--- src/rtl/memory_arbiter.sv ---
`default_nettype none
// +--------------------------------------------------------------------------+
// | memory_arbiter : arbitrates per-CPU I/D cache requests onto one RAM port |
// | Revision 1.0                                                             |
// +--------------------------------------------------------------------------+

package cpu_types_pkg;
  typedef enum logic [1:0] {
    FREE   = 2'd0,
    BUSY   = 2'd1,
    ACCESS = 2'd2,
    ERROR  = 2'd3
  } ramstate_t;
endpackage

module memory_arbiter
  import cpu_types_pkg::*;
#(
  parameter int CPUS    = 2,
  parameter int WORD_W  = 32,
  parameter int ADDR_W  = 32,
  parameter int TIMEOUT = 255
) (
  input  logic                     CLK,
  input  logic                     RST,
  input  logic [CPUS-1:0]          iREN,
  input  logic [CPUS*ADDR_W-1:0]   iaddr,
  input  logic [CPUS-1:0]          dREN,
  input  logic [CPUS-1:0]          dWEN,
  input  logic [CPUS*ADDR_W-1:0]   daddr,
  input  logic [CPUS*WORD_W-1:0]   dstore,
  output logic [CPUS-1:0]          iwait,
  output logic [CPUS-1:0]          dwait,
  output logic [CPUS*WORD_W-1:0]   iload,
  output logic [CPUS*WORD_W-1:0]   dload,
  output logic [CPUS-1:0]          ierr,
  output logic [CPUS-1:0]          derr,
  output logic                     ramREN,
  output logic                     ramWEN,
  output logic [ADDR_W-1:0]        ramaddr,
  output logic [WORD_W-1:0]        ramstore,
  input  logic [WORD_W-1:0]        ramload,
  input  ramstate_t                ramstate
);

  localparam int C_IDX_W = (CPUS > 1) ? $clog2(CPUS) : 1;
  localparam int C_CNT_W = (TIMEOUT > 1) ? $clog2(TIMEOUT) : 1;
  localparam logic [C_CNT_W-1:0] C_WDOG_LAST = C_CNT_W'((TIMEOUT > 0) ? TIMEOUT - 1 : 0);
  localparam logic [C_IDX_W-1:0] C_LAST_CPU  = C_IDX_W'(CPUS - 1);

  typedef enum logic [0:0] {
    IDLE = 1'b0,
    XFER = 1'b1
  } state_t;

  state_t               state_q, state_d;
  logic [C_IDX_W-1:0]   owner_q, owner_d;
  logic [C_IDX_W-1:0]   d_ptr_q, d_ptr_d;
  logic [C_IDX_W-1:0]   i_ptr_q, i_ptr_d;
  logic                 cls_d_q, cls_d_d;
  logic                 write_q, write_d;
  logic [C_CNT_W-1:0]   wdog_q, wdog_d;

  logic [CPUS-1:0]      w_d_req;
  logic [C_IDX_W:0]     w_d_pick;
  logic [C_IDX_W:0]     w_i_pick;
  logic                 w_own_req;
  logic                 w_active;
  logic                 w_done;
  logic                 w_err;
  logic [C_IDX_W-1:0]   w_owner_next;
  logic [ADDR_W-1:0]    w_addr_sel;
  logic [WORD_W-1:0]    w_store_sel;

  // Returns {found, index} of the first set request at or after ptr, wrapping.
  function automatic logic [C_IDX_W:0] rr_pick(input logic [CPUS-1:0] req,
                                               input logic [C_IDX_W-1:0] ptr);
    logic [C_IDX_W:0]   res;
    logic [C_IDX_W-1:0] idx;
    res = '0;
    for (int k = CPUS - 1; k >= 0; k--) begin
      idx = C_IDX_W'((int'(ptr) + k) % CPUS);
      if (req[idx]) res = {1'b1, idx};
    end
    return res;
  endfunction

  assign w_d_req      = dREN | dWEN;
  assign w_d_pick     = rr_pick(w_d_req, d_ptr_q);
  assign w_i_pick     = rr_pick(iREN, i_ptr_q);
  assign w_own_req    = cls_d_q ? w_d_req[owner_q] : iREN[owner_q];
  assign w_active     = (state_q == XFER) && w_own_req;
  assign w_owner_next = (owner_q == C_LAST_CPU) ? '0 : owner_q + 1'b1;

  always_comb begin
    w_addr_sel  = '0;
    w_store_sel = '0;
    for (int c = 0; c < CPUS; c++) begin
      if (owner_q == C_IDX_W'(c)) begin
        w_addr_sel  = cls_d_q ? daddr[c*ADDR_W +: ADDR_W] : iaddr[c*ADDR_W +: ADDR_W];
        w_store_sel = dstore[c*WORD_W +: WORD_W];
      end
    end
  end

  always_comb begin
    state_d = state_q;
    owner_d = owner_q;
    cls_d_d = cls_d_q;
    write_d = write_q;
    d_ptr_d = d_ptr_q;
    i_ptr_d = i_ptr_q;
    wdog_d  = '0;
    w_done  = 1'b0;
    w_err   = 1'b0;
    case (state_q)
      IDLE: begin
        if (w_d_pick[C_IDX_W]) begin
          owner_d = w_d_pick[C_IDX_W-1:0];
          cls_d_d = 1'b1;
          write_d = dWEN[w_d_pick[C_IDX_W-1:0]];
          state_d = XFER;
        end else if (w_i_pick[C_IDX_W]) begin
          owner_d = w_i_pick[C_IDX_W-1:0];
          cls_d_d = 1'b0;
          write_d = 1'b0;
          state_d = XFER;
        end
      end
      XFER: begin
        // Withdrawal wins over a same-cycle completion: the strobes are already gone.
        if (!w_own_req) begin
          state_d = IDLE;
        end else if ((ramstate == ACCESS) || (ramstate == ERROR) ||
                     ((TIMEOUT > 0) && (wdog_q == C_WDOG_LAST))) begin
          w_done  = 1'b1;
          w_err   = (ramstate != ACCESS);
          state_d = IDLE;
          if (cls_d_q) d_ptr_d = w_owner_next;
          else         i_ptr_d = w_owner_next;
        end else if (TIMEOUT > 0) begin
          wdog_d = wdog_q + 1'b1;
        end
      end
      default: state_d = IDLE;
    endcase
  end

  always_ff @(posedge CLK or posedge RST) begin
    if (RST) begin
      state_q <= IDLE;
      owner_q <= '0;
      cls_d_q <= 1'b0;
      write_q <= 1'b0;
      d_ptr_q <= '0;
      i_ptr_q <= '0;
      wdog_q  <= '0;
    end else begin
      state_q <= state_d;
      owner_q <= owner_d;
      cls_d_q <= cls_d_d;
      write_q <= write_d;
      d_ptr_q <= d_ptr_d;
      i_ptr_q <= i_ptr_d;
      wdog_q  <= wdog_d;
    end
  end

  assign ramWEN   = w_active && cls_d_q && write_q;
  assign ramREN   = w_active && !(cls_d_q && write_q);
  assign ramaddr  = w_active ? w_addr_sel : '0;
  assign ramstore = ramWEN ? w_store_sel : '0;
  assign iload    = {CPUS{ramload}};
  assign dload    = {CPUS{ramload}};

  always_comb begin
    for (int c = 0; c < CPUS; c++) begin
      iwait[c] = !(w_done && !cls_d_q && (owner_q == C_IDX_W'(c)));
      dwait[c] = !(w_done &&  cls_d_q && (owner_q == C_IDX_W'(c)));
      ierr[c]  =   w_err  && !cls_d_q && (owner_q == C_IDX_W'(c));
      derr[c]  =   w_err  &&  cls_d_q && (owner_q == C_IDX_W'(c));
    end
  end

endmodule

`default_nettype wire

--- config.mk ---
export PLATFORM = ihp-sg13g2
export DESIGN_NAME = memory_arbiter
export DESIGN_NICKNAME = d
export VERILOG_FILES = /design/src/rtl/memory_arbiter.sv
export SDC_FILE = /design/constraint.sdc
export NUM_CORES = 1
export LEC_CHECK = 0
export ABC_AREA = 1
export BUFFER_PORTS_ARGS = -buffer_cell sg13g2_buf_2
export CAP_MARGIN = 15
export CORE_MARGIN = 22
export CORE_UTILIZATION = 39
export CTS_CLUSTER_DIAMETER = 40
export DETAILED_ROUTE_END_ITERATION = 10
export GPL_TIMING_DRIVEN = 0
export HOLD_SLACK_MARGIN = 0.15
export MAX_ROUTING_LAYER = Metal4
export PLACE_DENSITY = 0.95
export SYNTH_ARGS = -nofsm -noshare
export SYNTH_HDL_FRONTEND = slang
export SYNTH_SLANG_ARGS = --single-unit
--- constraint.sdc ---
create_clock -name CLK -period 2.8 [get_ports CLK]
set_input_delay 0.28 -clock CLK [delete_from_list [all_inputs] [get_ports CLK]]
set_output_delay 0.28 -clock CLK [all_outputs]
set_load 0.01 [all_outputs]
--- ihp-sg13g2_excerpts/config.mk ---
# Excerpt of ihp-sg13g2/config.mk
# The design's config.mk overrides what is set with ?=.
export DONT_USE_CELLS += \
sg13g2_lgcp_1 \
sg13g2_sighold \
sg13g2_slgcp_1 \
sg13g2_dfrbp_2
export IO_PLACER_V ?= Metal2
export IO_PLACER_H ?= Metal3
export MIN_ROUTING_LAYER    ?= Metal2
export MAX_ROUTING_LAYER    ?= Metal5
--- ihp-sg13g2_excerpts/tech.lef ---
# Excerpt of ihp-sg13g2/lef/sg13g2_tech.lef
LAYER Metal1
  TYPE ROUTING ;
  DIRECTION HORIZONTAL ;
  PITCH 0.42 ;
  WIDTH 0.16 ;
END Metal1
LAYER Metal2
  TYPE ROUTING ;
  DIRECTION VERTICAL ;
  PITCH 0.48 ;
  WIDTH 0.20 ;
END Metal2
LAYER Metal3
  TYPE ROUTING ;
  DIRECTION HORIZONTAL ;
  PITCH 0.42 ;
  WIDTH 0.20 ;
END Metal3
LAYER Metal4
  TYPE ROUTING ;
  DIRECTION VERTICAL ;
  PITCH 0.48 ;
  WIDTH 0.20 ;
END Metal4
LAYER Metal5
  TYPE ROUTING ;
  DIRECTION HORIZONTAL ;
  PITCH 0.42 ;
  WIDTH 0.20 ;
END Metal5
# Excerpt of ihp-sg13g2/lef/sg13g2_stdcell.lef
SITE CoreSite
  CLASS CORE ;
  SIZE 0.48 BY 3.78 ;
END CoreSite
--- ihp-sg13g2_excerpts/setRC.tcl ---
# Excerpt of ihp-sg13g2/setRC.tcl
# kohm/um and pF/um, for estimates until the routed wires are extracted.
set_layer_rc -layer Metal2 -resistance 2.53519E-03 -capacitance 1.69121E-04
set_layer_rc -layer Metal3 -resistance 1.54329E-03 -capacitance 1.82832E-04
set_layer_rc -layer Metal4 -resistance 6.31424E-04 -capacitance 1.66454E-04
set_layer_rc -layer Metal5 -resistance 6.84051E-04 -capacitance 8.57431E-05
set_wire_rc -signal -resistance 2.07259E-03 -capacitance 1.73072E-04
set_wire_rc -clock -resistance 2.48603E-03 -capacitance 1.44812E-04
--- ihp-sg13g2_excerpts/cells.lib ---
/* Parts of the Liberty data used for synthesis and timing (excerpt, values as in the source). It
   holds, for a selection of cell families, the type with the most total area after synthesis (run
   1). It also covers part of the worst setup path after synthesis (run 1). Delay tables are given
   for some arcs of that path, cut to the rows and columns near its slews and loads. Everything else
   is left out. */
/* ihp-sg13g2/lib/sg13g2_stdcell_typ_1p20V_25C.lib */
library (sg13g2_stdcell_typ_1p20V_25C) {
  delay_model : table_lookup;
  capacitive_load_unit (1,pf);
  leakage_power_unit : "1pW";
  time_unit : "1ns";
  voltage_unit : "1V";
  nom_temperature : 25;
  nom_voltage : 1.2;
  operating_conditions (sg13g2_stdcell_typ_1p20V_25C) {
    process : 1;
    temperature : 25;
    voltage : 1.2;
  }
  lu_table_template (TIMING_DELAY_7x7ds1) {
    variable_1 : input_net_transition;
    variable_2 : total_output_net_capacitance;
  }
  cell (sg13g2_a21oi_1) {
    area : 9.072;
    cell_leakage_power : 114.477;
    pin (Y) {
      direction : "output";
      function : "!((A1*A2)+B1)";
    }
    pin (A1) {
      direction : "input";
      capacitance : 0.00301392;
    }
    pin (A2) {
      direction : "input";
      capacitance : 0.00304949;
    }
    pin (B1) {
      direction : "input";
      capacitance : 0.00287829;
    }
  }
  cell (sg13g2_buf_1) {
    area : 7.2576;
    cell_leakage_power : 110.317;
    pin (X) {
      direction : "output";
      function : "A";
    }
    pin (A) {
      direction : "input";
      capacitance : 0.00226339;
    }
  }
  cell (sg13g2_buf_4) {
    area : 14.5152;
    pin (X) {
      direction : "output";
      function : "A";
      timing () {
        related_pin : "A";
        timing_sense : positive_unate;
        timing_type : combinational;
        cell_fall (TIMING_DELAY_7x7ds1) {
          index_1 ("0.0186, 0.0966, 0.174");
          index_2 ("0.001, 0.0936, 0.156");
          values ( \
            "0.0624446, 0.126646, 0.162059", \
            "0.0998451, 0.165055, 0.200625", \
            "0.124525, 0.191821, 0.227359" \
          );
        }
      }
    }
    pin (A) {
      direction : "input";
      capacitance : 0.00370215;
    }
  }
  cell (sg13g2_dfrbpq_1) {
    area : 48.9888;
    cell_leakage_power : 510.516;
    pin (Q) {
      direction : "output";
      function : "IQ";
    }
    pin (CLK) {
      direction : "input";
      capacitance : 0.00276968;
    }
    pin (D) {
      direction : "input";
      capacitance : 0.00141962;
    }
    pin (RESET_B) {
      direction : "input";
      capacitance : 0.00508666;
    }
    ff (IQ,IQN) {
      clear : "RESET_B'";
      clocked_on : "CLK";
      next_state : "D";
    }
  }
  cell (sg13g2_inv_4) {
    area : 10.8864;
    pin (Y) {
      direction : "output";
      function : "!(A)";
      timing () {
        related_pin : "A";
        timing_sense : negative_unate;
        timing_type : combinational;
        cell_fall (TIMING_DELAY_7x7ds1) {
          index_1 ("0.0186, 0.0966");
          index_2 ("0.001, 0.0936, 0.156");
          values ( \
            "0.0162646, 0.0721143, 0.106943", \
            "0.0319803, 0.117677, 0.155566" \
          );
        }
      }
    }
    pin (A) {
      direction : "input";
      capacitance : 0.0112211;
    }
  }
  cell (sg13g2_nand2_2) {
    area : 10.8864;
    pin (Y) {
      direction : "output";
      function : "!(A*B)";
      timing () {
        related_pin : "A";
        timing_sense : negative_unate;
        timing_type : combinational;
        cell_rise (TIMING_DELAY_7x7ds1) {
          index_1 ("0.0186, 0.0966");
          index_2 ("0.001, 0.0468");
          values ( \
            "0.0204448, 0.0866931", \
            "0.0389719, 0.129352" \
          );
        }
      }
    }
    pin (A) {
      direction : "input";
      capacitance : 0.00559162;
    }
    pin (B) {
      direction : "input";
      capacitance : 0.00571313;
    }
  }
  cell (sg13g2_nand2b_1) {
    area : 9.072;
    cell_leakage_power : 128.618;
    pin (Y) {
      direction : "output";
      function : "!(!A_N*B)";
    }
    pin (A_N) {
      direction : "input";
      capacitance : 0.00224218;
    }
    pin (B) {
      direction : "input";
      capacitance : 0.00302537;
    }
  }
  cell (sg13g2_nor2b_2) {
    area : 12.7008;
    pin (Y) {
      direction : "output";
      function : "!(A+!B_N)";
      timing () {
        related_pin : "A";
        timing_sense : negative_unate;
        timing_type : combinational;
        cell_rise (TIMING_DELAY_7x7ds1) {
          index_1 ("0.0186, 0.0966");
          index_2 ("0.001, 0.0468");
          values ( \
            "0.0307219, 0.166918", \
            "0.0513053, 0.202243" \
          );
        }
      }
    }
    pin (A) {
      direction : "input";
      capacitance : 0.00567165;
    }
    pin (B_N) {
      direction : "input";
      capacitance : 0.00268047;
    }
  }
  cell (sg13g2_o21ai_1) {
    area : 9.072;
    cell_leakage_power : 126.64;
    pin (Y) {
      direction : "output";
      function : "!((A1+A2)*B1)";
    }
    pin (A1) {
      direction : "input";
      capacitance : 0.00337155;
    }
    pin (A2) {
      direction : "input";
      capacitance : 0.0033406;
    }
    pin (B1) {
      direction : "input";
      capacitance : 0.00320963;
    }
  }
}
# --- Use of the excerpt's cells after synthesis (run 1) ---
synth_cell_usage:
  columns: ["lib_cell", "n", "total_area_um2"]
  rows:
  - ["buf_1", 157, 1139.4]
  - ["a21oi_1", 80, 725.8]
  - ["dfrbpq_1", 14, 685.8]
  - ["nand2b_1", 67, 607.8]
  - ["o21ai_1", 36, 326.6]
  - ["nand2_2", 5, 54.4]
  - ["buf_4", 2, 29.0]
  - ["nor2b_2", 2, 25.4]
  - ["inv_4", 1, 10.9]
  - ["other types (14)", 226, 1905.1]
  - ["all cells", 590, 5510.3]

# --- Worst setup path after synthesis (run 1), arc by arc ---
# No wires, ideal clock.
synth_path_start:
  path_kind: "reg2out"
  launch_clk_at_ns: 0.0000
synth_arcs:
  columns: ["lib_cell", "arc", "edges", "input_transition_ns", "fanout", "output_load_pF", "cell_delay_ns"]
  rows:
  - ["dfrbpq_1", "CLK -> Q", "rise -> rise", 0.0000, 1, 0.0087, 0.1698]
  - ["buf_8", "A -> X", "rise -> rise", 0.0467, 10, 0.0364, 0.0834]
  - ["inv_4", "A -> Y", "rise -> fall", 0.0326, 2, 0.0139, 0.0276]
  - ["buf_8", "A -> X", "fall -> fall", 0.0193, 10, 0.0259, 0.0721]
  - ["nand2_2", "B -> Y", "fall -> rise", 0.0253, 2, 0.0087, 0.0380]
  - ["nand2_2", "A -> Y", "rise -> fall", 0.0320, 1, 0.0055, 0.0416]
  - ["nand2_2", "A -> Y", "fall -> rise", 0.0320, 1, 0.0057, 0.0308]
  - ["nand2_2", "A -> Y", "rise -> fall", 0.0294, 1, 0.0036, 0.0364]
  - ["buf_4", "A -> X", "fall -> fall", 0.0258, 7, 0.0206, 0.0796]
  - ["nor2b_2", "A -> Y", "fall -> rise", 0.0309, 4, 0.0117, 0.0662]
  - ["nand3_1", "A -> Y", "rise -> fall", 0.0674, 3, 0.0157, 0.1540]
  - ["nor2_1", "B -> Y", "fall -> rise", 0.1585, 1, 0.0100, 0.1331]
synth_capture:
  t_arrival_ns: 0.9327
  t_required_ns: 2.5200
  setup_slack_ns: 1.5873

==> results of run 1 <==
-- placed cells by master (no fill, tap or decap) --
cell               n
sg13g2_and2_1      1
sg13g2_inv_1      41
sg13g2_dfrbpq_1   14
sg13g2_a21oi_2    20
sg13g2_buf_1     196
sg13g2_inv_4       1
sg13g2_or2_1       1
sg13g2_nand3_1    40
sg13g2_o21ai_1    36
sg13g2_a22oi_1     1
sg13g2_nor2b_1     2
sg13g2_nor3_1      7
sg13g2_nand2b_1   67
sg13g2_buf_8       5
sg13g2_buf_2     406
sg13g2_nand2_2     5
sg13g2_nor2_1     20
sg13g2_nand2_1    83
sg13g2_a21oi_1    80
sg13g2_xor2_1      1
sg13g2_buf_4       5
sg13g2_nor2b_2     2
sg13g2_nor2_2      1
-- area by class of cell --
| class | instances | area, sq um |
|---|---|---|
| clock buffer | 3 | 43.55 |
| timing repair buffer | 442 | 3939 |
| multi-input combinational | 367 | 3277 |
| fill | 797 | 4400 |
| sequential | 14 | 685.8 |
| inverter | 42 | 234.1 |
| buffer | 167 | 1314 |
-- power by group --
group          total, mW  internal (mW)  switching (mW)
clock network     0.0797         0.0395          0.0400
logic               2.00          0.814            1.19
registers          0.359          0.337          0.0221
total               2.44           1.19            1.25
-- kinds of logic after synthesis --
family / count (synthesis)
xor gates and xnor gates: 1
AOI/OAI and AO/OA: 137
buffers and inverters: 209
DFF: 14
and+or+nand+nor: 229
-- worst max-delay path: stages (launching register included) --
cell	delay, ns
sg13g2_dfrbpq_1	0.19
sg13g2_buf_8	0.07
sg13g2_buf_1	0.18
sg13g2_inv_4	0.06
sg13g2_buf_8	0.08
sg13g2_buf_1	0.15
sg13g2_nand2_2	0.08
sg13g2_a21oi_1	0.08
sg13g2_nor2_2	0.09
sg13g2_nand3_1	0.11
sg13g2_buf_4	0.13
sg13g2_buf_8	0.08
sg13g2_buf_1	0.13
sg13g2_a21oi_1	0.14
sg13g2_buf_2	0.12
-- flip-flops by register name (all words and copies together), names as in the netlist --
signal / flops
i_ptr_q: 1
wdog_q: 8
state_q: 1
d_ptr_q: 1
write_q: 1
cls_d_q: 1
owner_q: 1
-- stage by stage --
step	power, mW	cell area (sq um)	hold WS (ns)
after floorplan	1.453	5510	0.2580
after global placement	2.199	9166	0.2776
after detailed placement	2.353	9449	0.2902
after CTS	2.436	9493	0.3033
after global routing	2.637	9493	0.3172
final	2.442	9493	0.3047
-- routing by layer --
metal | global-route usage [%] | vias to the layer above
Metal3 | 21.73 | 178
Metal1 | - | 2661
Metal5 | - | -
Metal2 | 35.81 | 2356
Metal4 | 0.1040 | 0
-- worst paths after layout --
kind	endpoint	slack [ns]	depth (start not counted)
max reg2reg	wdog_q[1]	1.25	12
max	ramstore[29]	0.63	14
min	d_ptr_q	0.30	2
min reg2reg	d_ptr_q	0.30	2
min in group asynchronous	wdog_q[1]	0.50	3
max in group asynchronous	owner_q	2.21	3
==> impl_results.md, run 1 <==
- Origin of the worst min-delay path: d_ptr_q
- Routed length on Metal4: between 1 and 1.5 mm
- Tightest slew margin relative to the limit: roughly nine tenths
- Nets in the synthesized netlist: roughly 800
- Clock root buffer master: sg13g2_buf_4
- Number of buffers inserted by hold repair at cts: 0
- Detailed-route via count: just over 5000
- DRT Pass-1 Iters: 4
- Clock latency reported for the late side of the worst-skew pair: approximately 0.18 ns
- Proportion of synthesized area in mux cells: 0%
- DRC errors left: 0
- Worst-path fanout max: 8
- Metal2 wire length: 15.53 mm
- Top cells by instance count after synthesis: sg13g2_buf_1, sg13g2_nand2_1, sg13g2_a21oi_1
- Synthesized area: between 5000 and 6000 sq um
- Power per standard cell area: ~260 nW/um^2
- Vertical die dimension: between 150 and 200 um
- Post-route setup slack: roughly 0.63 ns
- Number of global-route vias before repair: 5049
- Final Core Density: between 60 and 70%
- Standby leakage power: roughly 340 nW
- Timing-limited maximum frequency: ~460 MHz
- Number of levels the H-tree was split into: 1
- Count of pins on the block boundary: 436
- Post-layout net count: ~1300
- Run status: complete, no violations
- TritonCTS clock tree: built
- Inserted Diodes: 0
- Final Hold Vio Count: 0
- Standard-cell rows: 31
- Clock sinks: 14
- Number of different library cells in the post-synthesis netlist: 23
- Final sum of negative setup slack: 0 ns
- Worst reg2reg path startpoint: owner_q
- Sequential-to-total area share from yosys stat: around an eighth
- Ratio of cells with drive above 1 in the final layout: between 40% and 50%
- Kind of start point of the critical path: flop
- Largest net degree at the start of global routing: 9
- Post-synthesis register bit count: 14
- Global-route wire length before repair: 40.24 mm
- HP Class: reg2reg
- Final critical delay including setup and external delays: between 2 and 2.5 ns
- Max-slew violation count: 0
- Post-CTS setup buffer count: 0
- Period Utilization, post-route: between 70% and 80%
- DPL Wire Length: around 27 mm
- Highest routed metal layer: Metal4
- Simple-gate area share of the yosys netlist: between 30 and 40%
- Clk slew on worst S/H paths: 0.05 ns
- Category of the critical setup timing path: reg2out
- Largest buffer count on any clock path: 2
- Number of warnings printed during yosys synthesis: 1
- Combinational family with the most area after synthesis: simple AND/OR/NAND/NOR gates
- Vias per cell: between 5 and 6
- Average wire per cell in the routed design: 28.55 um
- Global placement routability congestion: between 0.8 and 0.9
- Max-Cap Viols: 0
- Placed insts: 1032
- Number of antenna violations at the first check in global routing: 0
- Gate Count Post-Synth: between 500 and 600
- Data required time of the critical path: 2.52 ns
- Most frequently used flop master after synthesis: sg13g2_dfrbpq_1
- Tapcells inserted: 0
- Setup repair after global routing missed its margin: false
- Area grow syn2layout: 72.28%
- Most frequent cell after synthesis: sg13g2_buf_1
- Port Buffer Count: slightly above 400
- Final std cells w/o fill: roughly 1000
- Top cells by area, synth: sg13g2_buf_1, sg13g2_a21oi_1, sg13g2_dfrbpq_1, sg13g2_nand2b_1, sg13g2_nand2_1
- Number of buffers created by CTS: 3
- DIE AREA: between 20000 and 30000 sq um
- Number of max-fanout violations in the final report: 0
- Launch point of the critical path: owner_q
- Setup crit end kind: output pin
- Worst ir drop on vdd: 9.335 mV
- Share of the synthesized area in the top cell type: 20.68%
- Worst endpoint data arrival time: around 1.9 ns
- GRT overflow: 0
- Die Span X: 162.9 um
- Transition time at the pin with the least slew margin: 0.2674 ns
- Iteration-0 DRC Markers: approximately 290
- Number of failing setup endpoints in the final timing report: 0
- Compound-gate portion of the synthesized area: about a quarter
- Placement Setup Slack: roughly 0.80 ns
- Final worst clock skew: around 0.0017 ns
- WL final: 29.55 mm
- Yosys top cell by area: sg13g2_buf_1
- Detail Route Antenna Nets: 0
- Resized cells post-CTS: 0
- Per-instance average area after synthesis: 9.340 sq um
- Initial core utilization: approximately 40%
- Floorplan core area: 13890 sq um
- Total track usage: around a fifth
- Xor and xnor area share after synthesis: less than 1%
- Metal3 wire len: ~13 mm
No activity file was read; power rests on OpenSTA's default activity.
==> inputs of run 2 (changes only) <==
--- a/config.mk
+++ b/config.mk
@@ -9,13 +9,13 @@
 export BUFFER_PORTS_ARGS = -buffer_cell sg13g2_buf_2
 export CAP_MARGIN = 15
 export CORE_MARGIN = 22
-export CORE_UTILIZATION = 39
+export CORE_UTILIZATION = 36
 export CTS_CLUSTER_DIAMETER = 40
 export DETAILED_ROUTE_END_ITERATION = 10
 export GPL_TIMING_DRIVEN = 0
 export HOLD_SLACK_MARGIN = 0.15
 export MAX_ROUTING_LAYER = Metal4
-export PLACE_DENSITY = 0.95
+export PLACE_DENSITY = 0.94
 export SYNTH_ARGS = -nofsm -noshare
 export SYNTH_HDL_FRONTEND = slang
 export SYNTH_SLANG_ARGS = --single-unit
==> constraint.sdc (replaced) <==
create_clock -name CLK -period 2 [get_ports CLK]
set_input_delay 0.2 -clock CLK [delete_from_list [all_inputs] [get_ports CLK]]
set_output_delay 0.2 -clock CLK [all_outputs]
set_load 0.01 [all_outputs]
==> run 2 against run 1 <==
Die area grew 6.1%. Global-route usage shrank 1.2 points. Critical path type unchanged. Largest cell class unchanged. Sequential power grew 40%. Combinational power grew 43%. Utilization shrank 4.5 points. Highest routed layer unchanged. Final cell count is essentially flat. Total power grew 42%. Non-clock buffer count grew 1. Worst hold slack lost 0.053 ns. Critical path depth is the same. Sequential cell count is the same.
==> impl_results.md, run 2 (same netlist as run 1, synthesis figures left out) <==
- Period Utilization, post-route: approximately 94%
- Final sum of negative setup slack: 0 ns
- Max-slew violation count: 0
- Floorplan core area: between 10000 and 15000 sq um
- Relative contribution of the clock network to total power: roughly 3.2%
- Power Internal: approximately 1.7 mW
- Iteration-0 DRC Markers: 273
- Final worst clock skew: 0.0005935 ns
- Standby leakage power: about 410 nW
- Clk slew on worst S/H paths: 0.05 ns
- Run status: complete, no violations
- Ratio of cells with drive above 1 in the final layout: roughly 43%
- DPL Wire Length: ~27 mm
- Standard-cell rows: 32
- HP Class: in2reg
- Inserted Diodes: 0
- Max-Cap Viols: 0
- Routed length on Metal4: roughly 840 um
- Detailed-route via count: 5087
- Global-route wire length before repair: 40.54 mm
- Setup repair after global routing missed its margin: false
- Data required time of the critical path: approximately 1.8 ns
- Timing-limited maximum frequency: 534.8 MHz
- Worst-path fanout max: 8
- Flip-flop count of the largest register, all copies and words added: 8
- Number of failing setup endpoints in the final timing report: 0
- Port Buffer Count: 403
- Number of levels the H-tree was split into: 1
- DRC errors left: 0
- Largest buffer count on any clock path: 2
- DIE AREA: approximately 28000 sq um
- Category of the critical setup timing path: reg2out
- Tapcells inserted: 0
- Area grow syn2layout: 72.84%
- Clock sinks: 14
- WL final: 29.13 mm
- Power per standard cell area: approximately 360 nW/um^2
- DRT Pass-1 Iters: 4
- Power spent charging and discharging nets: roughly 1.8 mW
- Die Span X: 167.7 um
- Number of antenna violations at the first check in global routing: 0
- Transition time at the pin with the least slew margin: 0.2453 ns
- TritonCTS clock tree: built
- Number of max-fanout violations in the final report: 0
- Most common cell after layout, fill and taps aside: sg13g2_buf_2
- Final critical delay including setup and external delays: about 1.9 ns
- Highest routed metal layer: Metal4
- Count of pins on the block boundary: 436
- Post-route setup slack: ~0.13 ns
- Setup crit end kind: output pin
- Metal2 wire length: 15.56 mm
- Switching part of the total power: between 50 and 60%
- Gate power share: just over 80%
- Detail Route Antenna Nets: 0
- Final Hold Vio Count: 0
- Vias per cell: slightly below 5
- Total track usage: between 10% and 20%
- Register ranked first by flip-flop count: wdog_q
- Vertical die dimension: ~170 um
- Number of fillers in the final layout: between 800 and 900
- Average wire per cell in the routed design: approximately 28 um
- Share of total power in sequential cells: between 10 and 15%
- Kind of start point of the critical path: flop
- GRT overflow: 0
- Largest net degree at the start of global routing: 9
- Placement Setup Slack: about 0.042 ns
- Initial core utilization: between 30% and 40%
- Worst endpoint data arrival time: between 1.5 and 2 ns
- Global placement routability congestion: 0.8049
- Post-layout net count: ~1300
- Worst ir drop on vdd: 6.296 mV
- Top library cells by usage in the layout, fill and taps aside: sg13g2_buf_2, sg13g2_buf_1, sg13g2_nand2_1, sg13g2_a21oi_1, sg13g2_nand2b_1
- Number of global-route vias before repair: 5045
- Metal3 wire len: ~13 mm
- Clock latency reported for the late side of the worst-skew pair: approximately 0.17 ns
- Tightest slew margin relative to the limit: between 90% and 100%
- Number of buffers created by CTS: 3
- Clock root buffer master: sg13g2_buf_4
run 2: cell types whose count changed in the layout (fill, tap and decap cells not counted):
cell,previous run,this run
sg13g2_buf_1,196,192
sg13g2_buf_2,406,410
sg13g2_buf_8,5,6
run 2: routing by layer:
layer / vias to the layer above / track usage (%)
Metal5: - / -
Metal4: 0 / 0.1926
Metal3: 126 / 20.68
Metal2: 2294 / 33.02
Metal1: 2667 / -
run 2: cell type report:
cell class              count  area [sq um]  share of cell area, %
flip-flops and latches     14         685.8                  7.201
plain buffers             167          1323                  13.89
repair buffers            443          3961                  41.59
multi-input cells         367          3277                  34.41
clock buffers               3         43.55                 0.4572
inverters                  42         234.1                  2.458
run 2: critical path, stage by stage (launching register included):
cell             delay [ns]
sg13g2_dfrbpq_1        0.19
sg13g2_buf_8           0.08
sg13g2_buf_4           0.11
sg13g2_inv_4           0.04
sg13g2_buf_8           0.07
sg13g2_buf_2           0.12
sg13g2_nand2_2         0.06
sg13g2_a21oi_1         0.08
sg13g2_nor2_2          0.08
sg13g2_nand3_1         0.13
sg13g2_buf_8           0.13
sg13g2_buf_8           0.08
sg13g2_buf_2           0.14
sg13g2_a21oi_2         0.09
sg13g2_buf_2           0.10
run 2: per-stage QoR:
stage	area, sq um	std cells	hold WS (ns)	total power, mW	utilization (%)
after floorplan	5510	590	0.2580	2.034	-
after global placement	9166	993	0.2775	3.108	61.43
after detailed placement	9449	1032	0.2887	3.323	63.33
after CTS	9500	1035	0.2575	3.444	63.67
after global routing	9524	1036	0.2682	3.756	63.83
final	9524	1036	0.2522	3.466	63.83
run 2: timing repair:
action,4_1_cts,5_1_grt
setup buffers,0,1
hold buffers,0,0
endpoints found under the setup margin,24,24
pin swaps,0,2
gates resized for setup,4,3
run 2: worst paths after layout:
path	cells after the start	slack [ns]	to	startpoint
max in group asynchronous	3	1.50	d_ptr_q	RST
min reg2reg	1	0.30	wdog_q[0]	wdog_q[0]
max	14	0.13	ramstore[8]	owner_q
max reg2reg	13	0.55	wdog_q[1]	owner_q
min	3	0.25	write_q	dWEN[0]
min in group asynchronous	3	0.43	wdog_q[2]	RST
run 2: power by group through the flow:
stage | sequential [mW] | combinational, mW | clock (mW)
after floorplan | 0.498 | 1.54 | 0
after global placement | 0.504 | 2.60 | 0
after detailed placement | 0.506 | 2.82 | 0
after CTS | 0.501 | 2.83 | 0.111
after global routing | 0.505 | 3.13 | 0.122
final | 0.501 | 2.85 | 0.112
==> inputs of run 3 (changes only) <==
--- a/config.mk
+++ b/config.mk
@@ -6,7 +6,7 @@
 export NUM_CORES = 1
 export LEC_CHECK = 0
 export ABC_AREA = 1
-export BUFFER_PORTS_ARGS = -buffer_cell sg13g2_buf_2
+export BUFFER_PORTS_ARGS = -buffer_cell sg13g2_buf_4
 export CAP_MARGIN = 15
 export CORE_MARGIN = 22
 export CORE_UTILIZATION = 36
==> run 3 against run 2 <==
Register-to-register slack worse by 0.02 ns. First-iteration DRC count is 23% lower. Critical path depth did not move. Critical path type unchanged. Worst hold slack got worse by 0.0079 ns.
==> impl_results.md, run 3 (same netlist as run 1, synthesis figures left out) <==
- Count of pins on the block boundary: around 440
- Setup repair after global routing missed its margin: false
- Relative contribution of the clock network to total power: approximately 3.0%
- Final worst clock skew: around 0.0046 ns
- Detailed-route via count: approximately 5100
- Number of max-fanout violations in the final report: 0
- Area grow syn2layout: 112.5%
- Vertical die dimension: roughly 170 um
- Run status: complete, no violations
- DRC errors left: 0
- DIE AREA: about 28000 sq um
- Share of total power in sequential cells: 13.0%
- Largest buffer count on any clock path: 2
- Max-slew violation count: 0
- Category of the critical setup timing path: reg2out
- Ordered cell list for the critical path: buf_8 > buf_4 > inv_4 > buf_8 > buf_2 > nand2_2 > a21oi_1 > nor2_2 > nand3_1 > buf_4 > buf_8 > buf_2 > a21oi_2 > buf_4
- Multi-input gate area in the final layout: roughly 3300 sq um
- Flip-flop count of the largest register, all copies and words added: 8
- Tightest slew margin relative to the limit: 89.87%
- Power Internal: approximately 2.1 mW
- Ratio of cells with drive above 1 in the final layout: a little over two fifths
- Initial core utilization: between 30 and 40%
- Kind of start point of the critical path: flop
- Vias per cell: 4.888
- Launch point of the critical path: owner_q
- Clock sinks: 14
- Most common cell after layout, fill and taps aside: sg13g2_buf_4
- Placed insts: just over 1000
- Number of buffer and inverter instances along the worst setup path: 9
- Floorplan core area: between 10000 and 15000 sq um
- Clk slew on worst S/H paths: around 0.050 ns
- Metal2 wire length: around 17 mm
- GRT overflow: 0
- Transition time at the pin with the least slew margin: ~0.25 ns
- HP Class: in2reg
- Number of buffers created by CTS: 3
- Largest net degree at the start of global routing: 9
- Number of antenna violations at the first check in global routing: 0
- Total track usage: between 10% and 20%
- WL final: 31.01 mm
- Number of failing setup endpoints in the final timing report: 0
- Worst ir drop on vdd: approximately 6.8 mV
- Top library cells by usage in the layout, fill and taps aside: sg13g2_buf_4, sg13g2_buf_1, sg13g2_nand2_1, sg13g2_a21oi_1, sg13g2_nand2b_1
- Data required time of the critical path: approximately 1.8 ns
- Worst endpoint data arrival time: about 1.6 ns
- Routed length on Metal4: 730 um
- Register ranked first by flip-flop count: wdog_q
- Standby leakage power: between 300 and 400 nW
- Number of fillers in the final layout: approximately 680
- Average wire per cell in the routed design: roughly 30 um
- Switching part of the total power: roughly 47%
- Iteration-0 DRC Markers: about 210
- Die Span X: approximately 170 um
- Power spent charging and discharging nets: 1.798 mW
- DRT Pass-1 Iters: 4
- Max-Cap Viols: 0
- Port Buffer Count: a little over 400
- DPL Wire Length: 28.71 mm
- Metal3 wire len: about 13 mm
- Clock latency reported for the late side of the worst-skew pair: approximately 0.18 ns
- Worst reg2reg path startpoint: owner_q
- Final std cells w/o fill: ~1000
- Post-layout net count: around 1300
- Max incr delay on CP: 0.20 ns
- TritonCTS clock tree: built
- Gate power share: approximately 84%
- Tapcells inserted: 0
- Final critical delay including setup and external delays: 1.829 ns
- Clock root buffer master: sg13g2_buf_4
- Final Core Density: roughly four fifths
- Standard-cell rows: 32
- Critical Path Slowest Stage Cell: sg13g2_dfrbpq_1
- Inserted Diodes: 0
- Period Utilization, post-route: between 90% and 100%
- Worst-path fanout max: 8
- Crit-path leading delay family: buffers and inverters
- Number of levels the H-tree was split into: 1
- Detail Route Antenna Nets: 0
- Global-route wire length before repair: 42.98 mm
- Origin of the worst min-delay path: dWEN[0]
- Timing-limited maximum frequency: ~550 MHz
- Area taken by flip-flops and latches: between 600 and 700 sq um
- Power per standard cell area: roughly 330 nW/um^2
- Number of global-route vias before repair: 5042
- Setup crit end kind: output pin
- Final sum of negative setup slack: 0 ns
- Global placement routability congestion: approximately 0.83
- Final Hold Vio Count: 0
- Highest routed metal layer: Metal4
[run 3: cell types whose count changed in the layout (fill, tap and decap cells not counted)]
cell and delta:
sg13g2_buf_4 +404, sg13g2_buf_2 -403, sg13g2_buf_8 -1
[run 3: area by class of cell]
cell class	count	share of cell area [%]
sequential	14	5.858
timing repair buffer	443	52.56
buffer	167	11.22
multi-input combinational	367	27.99
inverter	42	1.999
clock buffer	3	0.3719
[run 3: worst paths after layout]
check | endpoint | slack [ns] | cells after the start
setup / recovery | ramstore[8] | 0.17 | 14
hold / removal | write_q | 0.24 | 3
setup reg to reg | wdog_q[5] | 0.53 | 13
hold reg to reg | wdog_q[0] | 0.29 | 1
max in group asynchronous | wdog_q[0] | 1.26 | 4
min in group asynchronous | owner_q | 0.45 | 3
[run 3: stage by stage]
step	cell area [sq um]	total power, mW	hold slack, ns	worst slack [ns]
2_1_floorplan	5510	2.034	0.2580	0.8673
3_3_place_gp	11360	3.495	0.2738	0.6804
3_5_place_dp	11640	3.720	0.2803	0.09100
4_1_cts	11690	3.846	0.2425	0.008295
5_1_grt	11710	4.127	0.2636	0.03900
6_report	11710	3.852	0.2443	0.1711
[run 3: worst min-delay path, stage by stage]
cell,delay (ns)
sg13g2_buf_4,0.06
sg13g2_a22oi_1,0.07
sg13g2_a21oi_1,0.06
[run 3: what timing repair did]
item | in CTS | in global routing
gates cloned | 0 | 0
endpoints found under the setup margin | 23 | 29
hold buffers | 0 | 0
pin swaps | 0 | 1
gates resized for setup | 3 | 3
setup buffers | 0 | 1
[run 3: power by group through the flow]
stage | clock network (mW) | logic (mW) | registers, mW
finish | 0.114 | 3.24 | 0.501
CTS | 0.115 | 3.23 | 0.499
detailed placement | 0 | 3.21 | 0.505
floorplan | 0 | 1.54 | 0.498
global placement | 0 | 2.99 | 0.505
global route | 0.124 | 3.50 | 0.503
[run 3: metal layers]
metal / track usage, % / up-vias
Metal1: - / 2657
Metal2: 36.27 / 2305
Metal3: 21.80 / 102
Metal4: 0.09632 / 0
Metal5: - / -
